[src/rtl/hilo_mul_ctrl_pkg.sv]
// Shared opcode, FSM state and op-class helpers for the HI/LO multiply controller.
package hilo_mul_ctrl_pkg;

    typedef enum logic [3:0] {
        OP_NONE  = 4'd0,
        OP_MULT  = 4'd1,
        OP_MULTU = 4'd2,
        OP_MUL   = 4'd3,
        OP_MADD  = 4'd4,
        OP_MADDU = 4'd5,
        OP_MSUB  = 4'd6,
        OP_MSUBU = 4'd7,
        OP_MTHI  = 4'd8,
        OP_MTLO  = 4'd9
    } op_e;

    typedef enum logic [1:0] {
        S_IDLE  = 2'd0,
        S_ISSUE = 2'd1,
        S_WAIT  = 2'd2,
        S_DRAIN = 2'd3
    } state_e;

    function automatic logic is_mul_op(input op_e op);
        return (op == OP_MULT) || (op == OP_MULTU) || (op == OP_MUL) ||
               (op == OP_MADD) || (op == OP_MADDU) || (op == OP_MSUB) || (op == OP_MSUBU);
    endfunction

    function automatic logic is_unsigned(input op_e op);
        return (op == OP_MULTU) || (op == OP_MADDU) || (op == OP_MSUBU);
    endfunction

    function automatic logic is_acc(input op_e op);
        return (op == OP_MADD) || (op == OP_MADDU) || (op == OP_MSUB) || (op == OP_MSUBU);
    endfunction

    function automatic logic is_sub(input op_e op);
        return (op == OP_MSUB) || (op == OP_MSUBU);
    endfunction

endpackage

[src/rtl/hilo_mul_ctrl_acc.sv]
// Combinational next-value of {HI,LO}: pass, accumulate or subtract the multiplier product.
module hilo_acc
    import hilo_mul_ctrl_pkg::*;
(
    input  logic        [3:0]  i_op,
    input  logic        [31:0] i_hi,
    input  logic        [31:0] i_lo,
    input  logic        [63:0] i_result,
    output logic        [63:0] o_acc
);
    op_e w_op;
    assign w_op = op_e'(i_op);

    always_comb begin
        o_acc = i_result;
        if (is_acc(w_op)) begin
            o_acc = is_sub(w_op) ? ({i_hi, i_lo} - i_result) : ({i_hi, i_lo} + i_result);
        end
    end
endmodule

[src/rtl/hilo_mul_ctrl.sv]
// EX-stage controller: launches the external 2-cycle multiplier, stalls the pipe, and owns HI/LO.
module hilo_mul_ctrl
    import hilo_mul_ctrl_pkg::*;
#(
    parameter int unsigned TIMEOUT_CYCLES = 15
) (
    input  logic        clock,
    input  logic        reset,
    input  logic        req_valid,
    input  logic [3:0]  req_op,
    input  logic [31:0] req_src_a,
    input  logic [31:0] req_src_b,
    input  logic        flush,
    output logic        stall_req,
    output logic        resp_valid,
    output logic [31:0] resp_data,
    output logic [31:0] hi,
    output logic [31:0] lo,
    output logic [31:0] mul_op1,
    output logic [31:0] mul_op2,
    output logic        mul_start,
    output logic        mul_unsigned,
    input  logic [63:0] mul_result,
    input  logic        mul_done,
    output logic        timeout_err
);
    localparam int unsigned CW = $clog2(TIMEOUT_CYCLES + 1);

    state_e        r_state;
    op_e           r_op;
    logic [31:0]   r_a, r_b, r_hi, r_lo;
    logic          r_uns, r_start, r_err;
    logic [CW-1:0] r_cnt;

    op_e           w_req_op;
    logic          w_accept, w_done_ok, w_timeout, w_stall;
    logic [63:0]   w_acc;

    assign w_req_op  = op_e'(req_op);
    assign w_accept  = (r_state == S_IDLE) && req_valid && !flush && is_mul_op(w_req_op);
    assign w_done_ok = (r_state == S_WAIT) && mul_done && !flush;
    assign w_timeout = (r_cnt == CW'(TIMEOUT_CYCLES - 1));

    hilo_acc u_acc (
        .i_op     (r_op),
        .i_hi     (r_hi),
        .i_lo     (r_lo),
        .i_result (mul_result),
        .o_acc    (w_acc)
    );

    // Stall drops combinationally in the completion or flush cycle so EX can advance at that edge.
    always_comb begin
        w_stall = 1'b0;
        case (r_state)
            S_IDLE:  w_stall = w_accept;
            S_ISSUE: w_stall = !flush;
            S_WAIT:  w_stall = !(flush || mul_done);
            S_DRAIN: w_stall = req_valid;
            default: w_stall = 1'b0;
        endcase
    end

    always_ff @(posedge clock or negedge reset) begin
        if (!reset) begin
            r_state <= S_IDLE;
            r_op    <= OP_NONE;
            r_a     <= '0;
            r_b     <= '0;
            r_hi    <= '0;
            r_lo    <= '0;
            r_uns   <= 1'b0;
            r_start <= 1'b0;
            r_err   <= 1'b0;
            r_cnt   <= '0;
        end else begin
            r_start <= 1'b0;
            case (r_state)
                S_IDLE: begin
                    if (req_valid && !flush) begin
                        if (w_req_op == OP_MTHI) begin
                            r_hi <= req_src_a;
                        end else if (w_req_op == OP_MTLO) begin
                            r_lo <= req_src_a;
                        end else if (is_mul_op(w_req_op)) begin
                            r_op    <= w_req_op;
                            r_a     <= req_src_a;
                            r_b     <= req_src_b;
                            r_uns   <= is_unsigned(w_req_op);
                            r_start <= 1'b1;
                            r_state <= S_ISSUE;
                        end
                    end
                end
                // The launch pulse already went out, so a flush here still has a product to drain.
                S_ISSUE: begin
                    r_cnt   <= '0;
                    r_state <= flush ? S_DRAIN : S_WAIT;
                end
                S_WAIT: begin
                    if (flush) begin
                        r_cnt   <= '0;
                        r_state <= mul_done ? S_IDLE : S_DRAIN;
                    end else if (mul_done) begin
                        if (r_op != OP_MUL) begin
                            {r_hi, r_lo} <= w_acc;
                        end
                        r_state <= S_IDLE;
                    end else if (w_timeout) begin
                        r_err   <= 1'b1;
                        r_state <= S_IDLE;
                    end else begin
                        r_cnt <= r_cnt + CW'(1);
                    end
                end
                S_DRAIN: begin
                    if (mul_done) begin
                        r_state <= S_IDLE;
                    end else if (w_timeout) begin
                        r_err   <= 1'b1;
                        r_state <= S_IDLE;
                    end else begin
                        r_cnt <= r_cnt + CW'(1);
                    end
                end
                default: r_state <= S_IDLE;
            endcase
        end
    end

    assign stall_req    = w_stall;
    assign resp_valid   = w_done_ok && (r_op == OP_MUL);
    assign resp_data    = resp_valid ? mul_result[31:0] : '0;
    assign hi           = r_hi;
    assign lo           = r_lo;
    assign mul_op1      = r_a;
    assign mul_op2      = r_b;
    assign mul_start    = r_start;
    assign mul_unsigned = r_uns;
    assign timeout_err  = r_err;
endmodule

[config.mk]
export PLATFORM = asap7
export DESIGN_NAME = hilo_mul_ctrl
export DESIGN_NICKNAME = d
export VERILOG_FILES = /design/src/rtl/hilo_mul_ctrl_pkg.sv /design/src/rtl/hilo_mul_ctrl_acc.sv /design/src/rtl/hilo_mul_ctrl.sv
export SDC_FILE = /design/constraint.sdc
export NUM_CORES = 1
export LEC_CHECK = 0
export BUFFER_PORTS_ARGS = -buffer_cell BUFx4_ASAP7_75t_R
export CORE_UTILIZATION = 30
export CORNER = BC
export CTS_BUF_LIST = BUFx16f_ASAP7_75t_R
export DETAILED_ROUTE_END_ITERATION = 12
export GPL_TIMING_DRIVEN = 0
export PLACE_DENSITY = 0.56
export SLEW_MARGIN = 25
export SYNTH_ARGS = -nofsm -noshare
export SYNTH_HDL_FRONTEND = slang
export SYNTH_SLANG_ARGS = --single-unit
[constraint.sdc]
# times in ps, capacitances in fF
create_clock -name clock -period 385 [get_ports clock]
set_input_delay 38.5 -clock clock [delete_from_list [all_inputs] [get_ports clock]]
set_output_delay 38.5 -clock clock [all_outputs]
set_load 0.5 [all_outputs]
==> summary.md, run 1 <==
| Metric | Value |
|---|---|
| Outcome | finished with violations |
| Failing checks | negative setup slack |
| Syn Inst Count | around 2200 |
| Gpl congestion | slightly below 0.7 |
| First-pass DRT Iterations | 5 |
| Post-synthesis xor/xnor area fraction | a little under a tenth |
| Total grt overflow | 0 |
| Core area | 869 um^2 |
| Post-synth top flop | DFFASRHQNx1 |
| Min Tclk post-route | approximately 430 ps |
| Initial drt markers | 609 |
| Die Width | between 30 and 40 um |
| Leakage | 214 nW |
| H-tree levels | 4 |
| Yosys warns | 1 |
| RSZ-0062 raised after global routing | true |
| Crit path kind | register to register |
| Die Ht | between 30 and 40 um |
| Hold Crit Class | primary input to register |
| Final core utilization | roughly two fifths |
| Hold slack final | 6.50 ps |
| CP delay by family, top | compound AO/OA/AOI/OAI gates |
| Worst slew pin tran | approximately 120 ps |
| Vias/cell | 8.59 |
| Pre-CTS WS | -113 ps |
| Multi-input logic area | 192 um^2 |
| Non-Filler Instances | 3085 |
| PortBufs | between 200 and 300 |
| Num CTS Buffers | 17 |
| First-pass GRT wire length | between 15000 and 20000 um |
| Crit Path Max Fanout | 6 |
| Post-synthesis simple-gate area fraction | a little under a third |
| CP Data Arrival Time | roughly 470 ps |
| Final period util | 113% |
| DPL Wire Length | around 9000 um |
| Startpoint types | register |
| Worst Setup SP | r_op[2]$_DFFE_PN0P_ |
| CTS tree | done |
| Final Instance Area | 332 um^2 |
| Via Count | approximately 27000 |
| Fillers | ~4500 |
| Commonest non-fill, non-tap cells in the layout | BUFx4 (280), AO21x1 (247), INVx1 (196) |
| CP Data Required Time | roughly 420 ps |
| Initial Util | between 30 and 40% |
| GR Util All Layers | a little over an eighth |
| DRC errors left | 0 |
| Hold_sp | req_src_b[13] |
| Final Hold Fails | 0 |
| CTS Buffer Depth | 2 |
| Post-synthesis adder-cell area fraction | under 10% |
| Syn Area/Cell | about 0.12 um^2 |
| Site row count | ~110 |
| Later-pin clock latency in the skew report | 52 ps |
| Worst R2R Start | r_op[2]$_DFFE_PN0P_ |
| Commonest non-fill, non-tap cell in the layout | BUFx4 |
| Slowest Stage Delay on Critical Path | 47 ps |
| Peak supply drop | 0.00820 V |
| Worst Path Buf+Inv | 3 |
| Worst setup margin | -48.3 ps |
| Synth unique cells | 48 |
| Largest net degree at the start of global routing | 52 |
| Root Buffer Master | BUFx16f |
| Ant diodes | 0 |
| Vias in the first global route | roughly 23000 |
| NumNets Final | about 2900 |
| # setup viols final | 47 |
| Compound-Gate Fraction of Synth Area | between 20 and 30% |
| Ports | around 300 |
| Placed Cells incl. Taps | 2916 |
| Max Slew Vio Count | 0 |
| Clock transition at path regs | between 9 and 10 ps |
| Post-route ant nets | 0 |
| WL final | about 11000 um |
| Asr flop ratio synth | between 90% and 100% |
| FMAX | 2310 MHz |
| Slew margin rel. | a little over three fifths |
| Pwr Density | around 26000 nW/um^2 |
| Share of cells above drive strength 1 | around 48% |
| DP Area | between 300 and 400 um^2 |
| Setup Skew | 8.90 ps |
| Clk sinks | around 140 |
| CP endpoint kind | register |
| Storage element area | 53.5 um^2 |
| Post-synthesis register bit count | 141 |
| Register area share after synthesis | between 20% and 30% |
| Die ar. | roughly 1000 um^2 |
| Drt wl/cell | around 3.7 um |
| Largest family of logic cells by synthesized area | simple AND/OR/NAND/NOR gates |
| CP Cell Sequence | BUFx6f, OR3x2, BUFx6f, BUFx6f, OA31x2, XNOR2x2, XNOR2x2, AND4x1, AO221x1, AO221x1, AO211x2, AO221x1, AND5x1, OR3x2, XOR2x1, OA21x2 |
| CP max stage cell | DFFASRHQNx1 |
| Synth Cell Area | 263 um^2 |
| Max-Cap Viols | 0 |
| Area Growth Syn to Fin | 26.3% |
==> Yosys cell counts, drive strengths merged (2+ instances only) <==
| library cell | count | share of area (%) |
|---|---|---|
| AND2 | 161 | 5.4 |
| AND3 | 142 | 4.7 |
| AND4 | 45 | 1.7 |
| AND5 | 16 | 0.78 |
| AO21 | 256 | 8.5 |
| AO211 | 8 | 0.71 |
| AO22 | 7 | 0.35 |
| AO221 | 34 | 1.9 |
| AO31 | 13 | 1.2 |
| AO32 | 2 | 0.089 |
| AOI21 | 32 | 1.4 |
| AOI211 | 12 | 0.80 |
| AOI221 | 5 | 0.39 |
| BUF | 150 | 4.3 |
| DFFASRHQN | 141 | 20 |
| INV | 199 | 3.3 |
| MAJ | 40 | 2.0 |
| NAND2 | 115 | 3.8 |
| NAND3 | 16 | 0.98 |
| NOR2 | 73 | 2.4 |
| NOR3 | 20 | 1.2 |
| OA21 | 121 | 4.7 |
| OA211 | 65 | 2.9 |
| OA22 | 5 | 0.28 |
| OA31 | 31 | 2.6 |
| OA33 | 8 | 0.44 |
| OAI21 | 53 | 2.4 |
| OAI22 | 3 | 0.17 |
| OR2 | 74 | 2.5 |
| OR3 | 91 | 3.0 |
| OR4 | 95 | 3.7 |
| OR5 | 26 | 1.2 |
| XNOR2 | 125 | 7.7 |
| XOR2 | 31 | 1.9 |
==> per-stage QoR <==
stage / power, mW / setup TNS (ps)
after detailed placement: 7.10 / -3694
final: 8.53 / -1430
after global placement: 7.07 / -3654
after CTS: 8.24 / -950
after floorplan: 5.78 / -807
after global routing: 8.73 / -1635
==> per-layer routing <==
layer	wire length, um	track usage (%)	part of all wire, %
M7	25	0.250	0.22
M6	19	0.130	0.17
M5	524	3.73	4.7
M4	1600	5.67	14
M3	5330	26.3	47
M2	3760	27.8	33
==> path summary, 6_finish.rpt <==
path / endpoint / slack, ps / depth (start not counted)
min: mul_op2[13]$_DFFE_PN0P_ / 6 / 2
max: hi[24]$_DFFE_PN0P_ / -48 / 16
max reg2reg: hi[24]$_DFFE_PN0P_ / -48 / 16
max in group asynchronous: hi[6]$_DFFE_PN0P_ / 298 / 4
min reg2reg: timeout_err$_DFFE_PN0P_ / 38 / 1
min in group asynchronous: mul_op2[20]$_DFFE_PN0P_ / 18 / 3
==> worst reg2reg max path: stages, from the launching register on <==
cell         delay [ps]
DFFASRHQNx1          47
BUFx6f               19
OR3x2                35
BUFx6f               21
BUFx6f               16
OA31x2               20
XNOR2x2              26
XNOR2x2              32
AND4x1               30
AO221x1              24
AO221x1              22
AO211x2              21
AO221x1              25
AND5x1               30
OR3x2                16
XOR2x1               15
OA21x2               17
==> cell type report <==
type                    count  area share (%)
well taps                 273            2.40
inverters                 199            2.66
clock inverters            14           0.470
repair buffers            420            12.8
flip-flops and latches    141            16.1
clock buffers              17            1.64
plain buffers             150            4.09
multi-input cells        1730            58.0
tie cells                 141            1.86
==> cell families after synthesis <==
| family | Yosys count |
|---|---|
| AO/OA/AOI/OAI | 659 |
| XOR/XNOR | 156 |
| adder cells (fa/ha/maj) | 41 |
| buffers and inverters | 349 |
| flip-flops | 141 |
| other | 1 |
| AND/OR/NAND/NOR | 874 |
==> what timing repair did <==
item | in CTS | in global routing
endpoints found under the setup margin | 50 | 66
hold endpoints to repair | 9 | 0
setup buffers | 87 | 45
resized for setup | 120 | 37
pin swaps | 86 | 79
cloned | 4 | 0
hold buffers | 2 | 0
==> state kept, by name (all words and copies together) (netlist names) <==
| register | count |
|---|---|
| hi | 32 |
| lo | 32 |
| mul_op1 | 32 |
| mul_op2 | 32 |
| mul_start | 1 |
| mul_unsigned | 1 |
| r_cnt | 4 |
| r_op | 4 |
| r_state | 2 |
| timeout_err | 1 |
==> power breakdown <==
| group | internal (mW) | leakage (nW) | switching (mW) |
|---|---|---|---|
| combinational | 3.53 | 191 | 3.16 |
| sequential | 0.930 | 16.2 | 0.192 |
| clock | 0.424 | 6.37 | 0.292 |
Power figures use the tool's default switching activity.
==> inputs of run 2 (changes only) <==
--- a/config.mk
+++ b/config.mk
@@ -6,12 +6,14 @@
 export NUM_CORES = 1
 export LEC_CHECK = 0
 export BUFFER_PORTS_ARGS = -buffer_cell BUFx4_ASAP7_75t_R
+export CELL_PAD_IN_SITES_DETAIL_PLACEMENT = 0
+export CELL_PAD_IN_SITES_GLOBAL_PLACEMENT = 2
 export CORE_UTILIZATION = 30
 export CORNER = BC
 export CTS_BUF_LIST = BUFx16f_ASAP7_75t_R
 export DETAILED_ROUTE_END_ITERATION = 12
 export GPL_TIMING_DRIVEN = 0
-export PLACE_DENSITY = 0.56
+export PLACE_DENSITY = 0.77
 export SLEW_MARGIN = 25
 export SYNTH_ARGS = -nofsm -noshare
 export SYNTH_HDL_FRONTEND = slang
==> run 2 against run 1 <==
  * The run ends with negative hold slack, negative setup slack unresolved
  * Worst hold slack worse by 6.8 ps
  * Core utilization is 0.19 points lower
  * Sequential share of layout area is 0.081 points higher
  * Cell count is 0.23% lower
  * Via count is 0.40% higher
  * Maximum frequency is 3.7% lower
  * Critical path depth is 1 higher
  * Count of clock-buffer cells in the layout stayed put
  * Register-to-register slack worse by 17 ps
  * Clock power is 1% higher
  * Largest cell class unchanged
==> summary.md, run 2 (synthesis gave the netlist of run 1 again) <==
| Metric | Value |
|---|---|
| Num CTS Buffers | 17 (unchanged) |
| Hold slack final | -0.320 ps (was 6.50 ps) |
| FMAX | 2220 MHz (was 2310 MHz) |
| Largest net degree at the start of global routing | 59 (was 52) |
| DRC errors left | 0 (unchanged) |
| # setup viols final | 49 (was 47) |
| Peak supply drop | 0.00862 V (was 0.00820 V) |
| Final Hold Fails | 4 (was 0) |
| Vias in the first global route | 22800 (was 22900) |
| Final period util | 117% (was 113%) |
| Commonest non-fill, non-tap cell in the layout | BUFx4 (unchanged) |
| Sequential power share | 13.3% (was 13.2%) |
| CP Data Required Time | 419 ps (was 418 ps) |
| Area Growth Syn to Fin | 25.7% (was 26.3%) |
| Initial drt markers | 671 (was 609) |
| Failing checks | negative hold slack, negative setup slack (was negative setup slack) |
| Storage element area | 53.5 um^2 (unchanged) |
| Max Slew Vio Count | 0 (unchanged) |
| Share of cells above drive strength 1 | 47.3% (was 47.7%) |
| Worst setup margin | -65.0 ps (was -48.3 ps) |
| NetSw | 3.63 mW (was 3.64 mW) |
| Clock Power Share | 8.6% (was 8.4%) |
| Pwr Density | 25600 nW/um^2 (was 25700 nW/um^2) |
| Fillers | 4472 (was 4458) |
| Worst slew pin tran | 164 ps (was 119 ps) |
| Die ar. | 998 um^2 (unchanged) |
| M3 wire length | 5420 um (was 5330 um) |
| Comb power frac | 78.2% (was 78.5%) |
| Max-Cap Viols | 0 (unchanged) |
| Slew margin rel. | 48.8% (was 62.8%) |
| CP Data Arrival Time | 484 ps (was 466 ps) |
| Total power | 8.46 mW (was 8.53 mW) |
| Switching Share | 42.9% (was 42.7%) |
| Hold Crit Class | primary input to register (unchanged) |
| Startpoint types | register (unchanged) |
| Slowest Stage Delay on Critical Path | 48 ps (was 47 ps) |
| Setup Skew | 26.5 ps (was 8.90 ps) |
| Setup_tns | -2145 ps (was -1430 ps) |
| First-pass GRT wire length | 15500 um (was 15400 um) |
| Pre-CTS WS | -117 ps (was -113 ps) |
| Later-pin clock latency in the skew report | 67 ps (was 52 ps) |
| Post-route ant nets | 0 (unchanged) |
| H-tree levels | 4 (unchanged) |
| Die Ht | 31.6 um (unchanged) |
| Outcome | finished with violations (unchanged) |
| RSZ-0062 raised after global routing | true (unchanged) |
| P_int | 4.83 mW (was 4.89 mW) |
| CTS Buffer Depth | 2 (unchanged) |
| Reg2reg setup slack | -65 ps (was -48 ps) |
| NumNets Final | 2930 (was 2938) |
| M2 Routed Length | 3990 um (was 3760 um) |
| Clk sinks | 141 (unchanged) |
| Ports | 302 (unchanged) |
| Routed wl M4 | 1480 um (was 1600 um) |
| Root Buffer Master | BUFx16f (unchanged) |
| CP Cell Sequence | BUFx6f, OR3x2, BUFx6f, BUFx6f, OA31x2, XNOR2x2, XNOR2x2, BUFx3, AO31x2, AO221x1, AO221x1, AO211x2, AO221x1, XOR2x2, AO21x1, AND3x1, AO21x1 (was BUFx6f, OR3x2, BUFx6f, BUFx6f, OA31x2, XNOR2x2, XNOR2x2, AND4x1, AO221x1, AO221x1, AO211x2, AO221x1, AND5x1, OR3x2, XOR2x1, OA21x2) |
| Drt wl/cell | 3.71 um (was 3.65 um) |
| DPL Wire Length | 9100 um (was 8980 um) |
| First-pass DRT Iterations | 4 (was 5) |
| Commonest non-fill, non-tap cells in the layout | BUFx4 (277), AO21x1 (250), INVx1 (198) (was BUFx4 (280), AO21x1 (247), INVx1 (196)) |
| CTS tree | done (unchanged) |
| CP max stage cell | DFFASRHQNx1 (unchanged) |
| Vias/cell | 8.65 (was 8.59) |
| Final core utilization | 38.0% (was 38.2%) |
| WL final | 11400 um (was 11300 um) |
| Via Count | 26600 (was 26500) |
| Clock transition at path regs | 11 ps (was 10 ps) |
| Crit path kind | register to register (unchanged) |
| Multi-input logic area | 192 um^2 (about the same) |
| Crit Path Max Fanout | 6 (unchanged) |
| Gpl congestion | 0.655 (was 0.689) |
| Min Tclk post-route | 450 ps (was 433 ps) |
| GR Util All Layers | 13.2% (was 13.1%) |
| CP endpoint kind | register (unchanged) |
| Leakage | 212 nW (was 214 nW) |
| Site row count | 109 (unchanged) |
| Core area | 869 um^2 (unchanged) |
| Initial Util | 30.2% (unchanged) |
| Ant diodes | 0 (unchanged) |
| Total grt overflow | 0 (unchanged) |
| Die Width | 31.6 um (unchanged) |
| PortBufs | 279 (unchanged) |
==> run 2: cell types whose count changed in the layout (fill, tap and decap cells not counted), moves of 3 or more <==
cell    before  now
AND3x2       3    6
BUFx3      125  120
AND3x4       7    4
AO21x1     247  250
BUFx4      280  277
BUFx2      120  125
AO21x2       9    6
==> run 2: area by class of cell <==
| class | count | share of cell area, % |
|---|---|---|
| clock buffer | 17 | 1.65 |
| sequential | 141 | 16.2 |
| timing repair buffer | 414 | 12.6 |
| tie | 141 | 1.87 |
| clock inverter | 15 | 0.486 |
| buffer | 148 | 3.98 |
| inverter | 199 | 2.67 |
| tap | 273 | 2.41 |
| multi-input combinational | 1730 | 58.2 |
==> run 2: power by group through the flow <==
stage / Sequential (mW) / Combinational (mW) / Clock [mW]
2_1_floorplan: 1.10 / 4.68 / 0
6_report: 1.12 / 6.62 / 0.726
5_1_grt: 1.14 / 6.79 / 0.749
4_1_cts: 1.12 / 6.40 / 0.723
3_5_place_dp: 1.13 / 5.97 / 0
3_3_place_gp: 1.13 / 5.96 / 0
==> run 2: worst max-delay path, delay by kind of cell (launching register included) <==
kind	cells	cell delay, ps
compound gates	8	155
simple gates	2	54
flops	1	48
buf+inv	4	69
xor+xnor	3	84
==> run 2: metal layers <==
layer / track usage [%] / vias to the layer above / part of all wire, %
M2: 28.2 / 14900 / 35
M5: 3.77 / 10 / 4.4
M1: - / 8945 / -
M3: 26.7 / 2394 / 48
M4: 5.67 / 390 / 13
M7: 0.100 / - / 0.088
M6: 0.0559 / 4 / 0.088
==> run 2: per-stage QoR <==
stage | instance area [um^2] | std cells
after detailed placement | 307 | 2915
final | 330 | 3078
after global placement | 306 | 2913
after global routing | 330 | 3078
after CTS | 326 | 3042
after floorplan | 270 | 2361
==> run 2: worst paths after layout <==
kind,start,cells after the start,to
max,r_op[2]$_DFFE_PN0P_,17,hi[16]$_DFFE_PN0P_
max reg2reg,r_op[2]$_DFFE_PN0P_,17,hi[16]$_DFFE_PN0P_
min reg2reg,timeout_err$_DFFE_PN0P_,1,timeout_err$_DFFE_PN0P_
min,req_src_b[0],3,mul_op2[0]$_DFFE_PN0P_
max in group asynchronous,reset,3,mul_op1[22]$_DFFE_PN0P_
min in group asynchronous,reset,2,lo[19]$_DFFE_PN0P_
==> run 2: repair_timing <==
item                                    in CTS  in global routing
hold buffers                                 2                  4
setup buffers                               93                 32
endpoints found under the setup margin      50                 49
pin swaps                                  101                 60
hold endpoints to repair                     7                  4
resized for setup                          120                 17
gates cloned                                 1                  2
==> inputs of run 3 (changes only) <==
--- a/config.mk
+++ b/config.mk
@@ -8,12 +8,12 @@
 export BUFFER_PORTS_ARGS = -buffer_cell BUFx4_ASAP7_75t_R
 export CELL_PAD_IN_SITES_DETAIL_PLACEMENT = 0
 export CELL_PAD_IN_SITES_GLOBAL_PLACEMENT = 2
-export CORE_UTILIZATION = 30
+export CORE_UTILIZATION = 25
 export CORNER = BC
 export CTS_BUF_LIST = BUFx16f_ASAP7_75t_R
 export DETAILED_ROUTE_END_ITERATION = 12
 export GPL_TIMING_DRIVEN = 0
-export PLACE_DENSITY = 0.77
+export PLACE_DENSITY = 0.65
 export SLEW_MARGIN = 25
 export SYNTH_ARGS = -nofsm -noshare
 export SYNTH_HDL_FRONTEND = slang
==> constraint.sdc (replaced) <==
# times in ps, capacitances in fF
create_clock -name clock -period 420 [get_ports clock]
set_input_delay 42 -clock clock [delete_from_list [all_inputs] [get_ports clock]]
set_output_delay 42 -clock clock [all_outputs]
set_load 0.5 [all_outputs]
==> run 3 against run 2 <==
  * Largest power group unchanged
  * Non-clock buffer count fell by 24
  * Clock power fell by 6.3%
  * Sequential power down 8%
  * Core utilization decreased by 6.3 points
  * The flow finishes with violations (negative setup slack)
  * Register-to-register slack gained 46 ps
  * Sequential cell count unchanged
  * Worst setup slack better by 44 ps
  * Critical path depth unchanged
  * Cell count unchanged
  * Critical path type is now primary input to register
  * Largest cell class unchanged
  * Global-route usage shrank 1.4 points
  * Via count shrank 0.33%
==> summary.md, run 3 (synthesis gave the netlist of run 1 again) <==
| Metric | Value |
|---|---|
| Outcome | finished with violations (unchanged) |
| Failing checks | negative setup slack (was negative hold slack, negative setup slack) |
| Commonest non-fill, non-tap cells in the layout | BUFx4 (280), AO21x1 (250), INVx1 (196) (was BUFx4 (277), AO21x1 (250), INVx1 (198)) |
| Max-Cap Viols | 0 (unchanged) |
| Hold Crit Class | primary input to async pin (was primary input to register) |
| Max Slew Vio Count | 0 (unchanged) |
| R2R cell count | 17 (unchanged) |
| Num CTS Buffers | 17 (unchanged) |
| Clk sinks | 141 (unchanged) |
| Final Hold Fails | 0 (was 4) |
| Gpl congestion | 0.647 (was 0.655) |
| Setup Skew | 8.76 ps (was 26.5 ps) |
| Leakage | 210 nW (was 212 nW) |
| Clock transition at path regs | 10 ps (was 11 ps) |
| CP Data Required Time | 451 ps (was 419 ps) |
| Die Width | 34.4 um (was 31.6 um) |
| Initial Util | 25.3% (was 30.2%) |
| Commonest non-fill, non-tap cell in the layout | BUFx4 (unchanged) |
| CP endpoint kind | register (unchanged) |
| Pwr Density | 23400 nW/um^2 (was 25600 nW/um^2) |
| Die Ht | 34.4 um (was 31.6 um) |
| Slew margin rel. | 65.4% (was 48.8%) |
| CTS Buffer Depth | 2 (unchanged) |
| Core area | 1040 um^2 (was 869 um^2) |
| Area Growth Syn to Fin | 25.4% (was 25.7%) |
| Non-Filler Instances | 3078 (unchanged) |
| Later-pin clock latency in the skew report | 54 ps (was 67 ps) |
| Vias in the first global route | 22500 (was 22800) |
| Via Count | 26500 (was 26600) |
| RSZ-0062 raised after global routing | true (unchanged) |
| Site row count | 119 (was 109) |
| # setup viols final | 27 (was 49) |
| First-pass GRT wire length | 16300 um (was 15500 um) |
| Total power | 7.72 mW (was 8.46 mW) |
| Share of cells above drive strength 1 | 46.8% (was 47.3%) |
| H-tree levels | 4 (unchanged) |
| DRC errors left | 0 (unchanged) |
| CTS tree | done (unchanged) |
| Largest net degree at the start of global routing | 54 (was 59) |
| PortBufs | 279 (unchanged) |
| Die ar. | 1180 um^2 (was 998 um^2) |
| CP Data Arrival Time | 472 ps (was 484 ps) |
| Worst slew pin tran | 111 ps (was 164 ps) |
| GR Util All Layers | 11.9% (was 13.2%) |
| Ports | 302 (unchanged) |
| Final period util | 105% |
| Startpoint types | primary input (was register) |
| Min Tclk post-route | approximately 440 ps |
| FMAX | between 2000 and 2500 MHz |
| Vias/cell | 8.62 (was 8.65) |
| Total grt overflow | 0 (unchanged) |
| Drt wl/cell | 3.98 um (was 3.71 um) |
| Crit path kind | primary input to register (was register to register) |
| NumNets Final | 2906 (was 2930) |
| Placed Cells incl. Taps | 2940 (was 2915) |
| Post-route ant nets | 0 (unchanged) |
| Crit Path Max Fanout | 10 (was 6) |
| Hold slack final | 13.2 ps (was -0.320 ps) |
| Final core utilization | 31.7% (was 38.0%) |
| WL final | 12300 um (was 11400 um) |
| DPL Wire Length | 9800 um (was 9100 um) |
| Pre-CTS WS | -91.9 ps (was -117 ps) |
| Initial drt markers | 551 (was 671) |
| First-pass DRT Iterations | 4 (unchanged) |
| Ant diodes | 0 (unchanged) |
| Peak supply drop | 0.00653 V (was 0.00862 V) |
| Root Buffer Master | BUFx16f (unchanged) |
| Worst setup margin | -21.0 ps (was -65.0 ps) |
==> run 3: changes by cell type in the layout (fill, tap and decap cells not counted), moves of 2 or more <==
cell,change
BUFx3,-25
BUFx6f,-6
BUFx4,+3
CKINVDCx6p67,+3
AND3x2,-2
BUFx4f,+2
INVx1,-2
==> run 3: critical path, cell delays in order <==
cell      delay, ps
BUFx4            20
OR5x2            39
OR5x2            49
BUFx6f           23
OA211x2          24
OR4x1            33
BUFx3            18
OR4x1            32
OAI21x1          15
AO21x1           20
AOI211x1         13
OA21x2           20
OA21x2           21
OA21x2           20
XOR2x2           28
AND5x1           27
OR3x1            12
==> run 3: cell type report <==
class,count,area (um^2)
clock buffers,17,5.45
inverters,199,8.81
plain buffers,149,13.5
fillers,5190,710
multi-input cells,1730,192
flip-flops and latches,141,53.5
well taps,298,8.69
tie cells,141,6.17
clock inverters,14,2.41
repair buffers,389,39.0
==> run 3: metal layers <==
layer | global-route usage (%) | part of all wire, % | wire length [um] | vias up
M1 | - | - | - | 8896
M2 | 26.7 | 38 | 4600 | 15200
M3 | 24.0 | 48 | 5850 | 2124
M4 | 4.35 | 11 | 1390 | 320
M5 | 2.66 | 3.3 | 405 | 2
M6 | 0 | 0.016 | 2 | 0
M7 | 0 | 0 | 0 | -
==> run 3: worst paths after layout <==
| path | endpoint | slack (ps) | from |
|---|---|---|---|
| hold reg to reg | timeout_err$_DFFE_PN0P_ | 38 | timeout_err$_DFFE_PN0P_ |
| hold / removal | hi[20]$_DFFE_PN0P_ | 13 | reset |
| setup reg to reg | hi[26]$_DFFE_PN0P_ | -19 | r_op[1]$_DFFE_PN0P_ |
| setup / recovery | hi[26]$_DFFE_PN0P_ | -21 | mul_result[2] |
| max in group asynchronous | mul_op1[6]$_DFFE_PN0P_ | 314 | reset |
| min in group clock | mul_op2[1]$_DFFE_PN0P_ | 14 | req_src_b[1] |
==> run 3: what timing repair did <==
action / 4_1_cts / 5_1_grt
hold buffers: 2 / 0
endpoints found under the hold margin: 2 / 0
pin swaps: 59 / 64
setup buffers: 64 / 34
endpoints found under the setup margin: 48 / 35
gates cloned: 4 / 4
gates resized for setup: 97 / 40
==> run 3: power breakdown <==
group,total (mW),internal (mW),switching [mW],leakage (nW)
Combinational,6.01,3.11,2.90,187
Sequential,1.03,0.852,0.179,16.2
Clock,0.680,0.394,0.286,6.59
==> run 3: through the flow <==
step | cell area, um^2 | TNS (ps)
2_1_floorplan | 269 | -52.2
3_3_place_gp | 307 | -2466
3_5_place_dp | 307 | -2476
4_1_cts | 324 | -122
5_1_grt | 329 | -418
6_report | 329 | -220
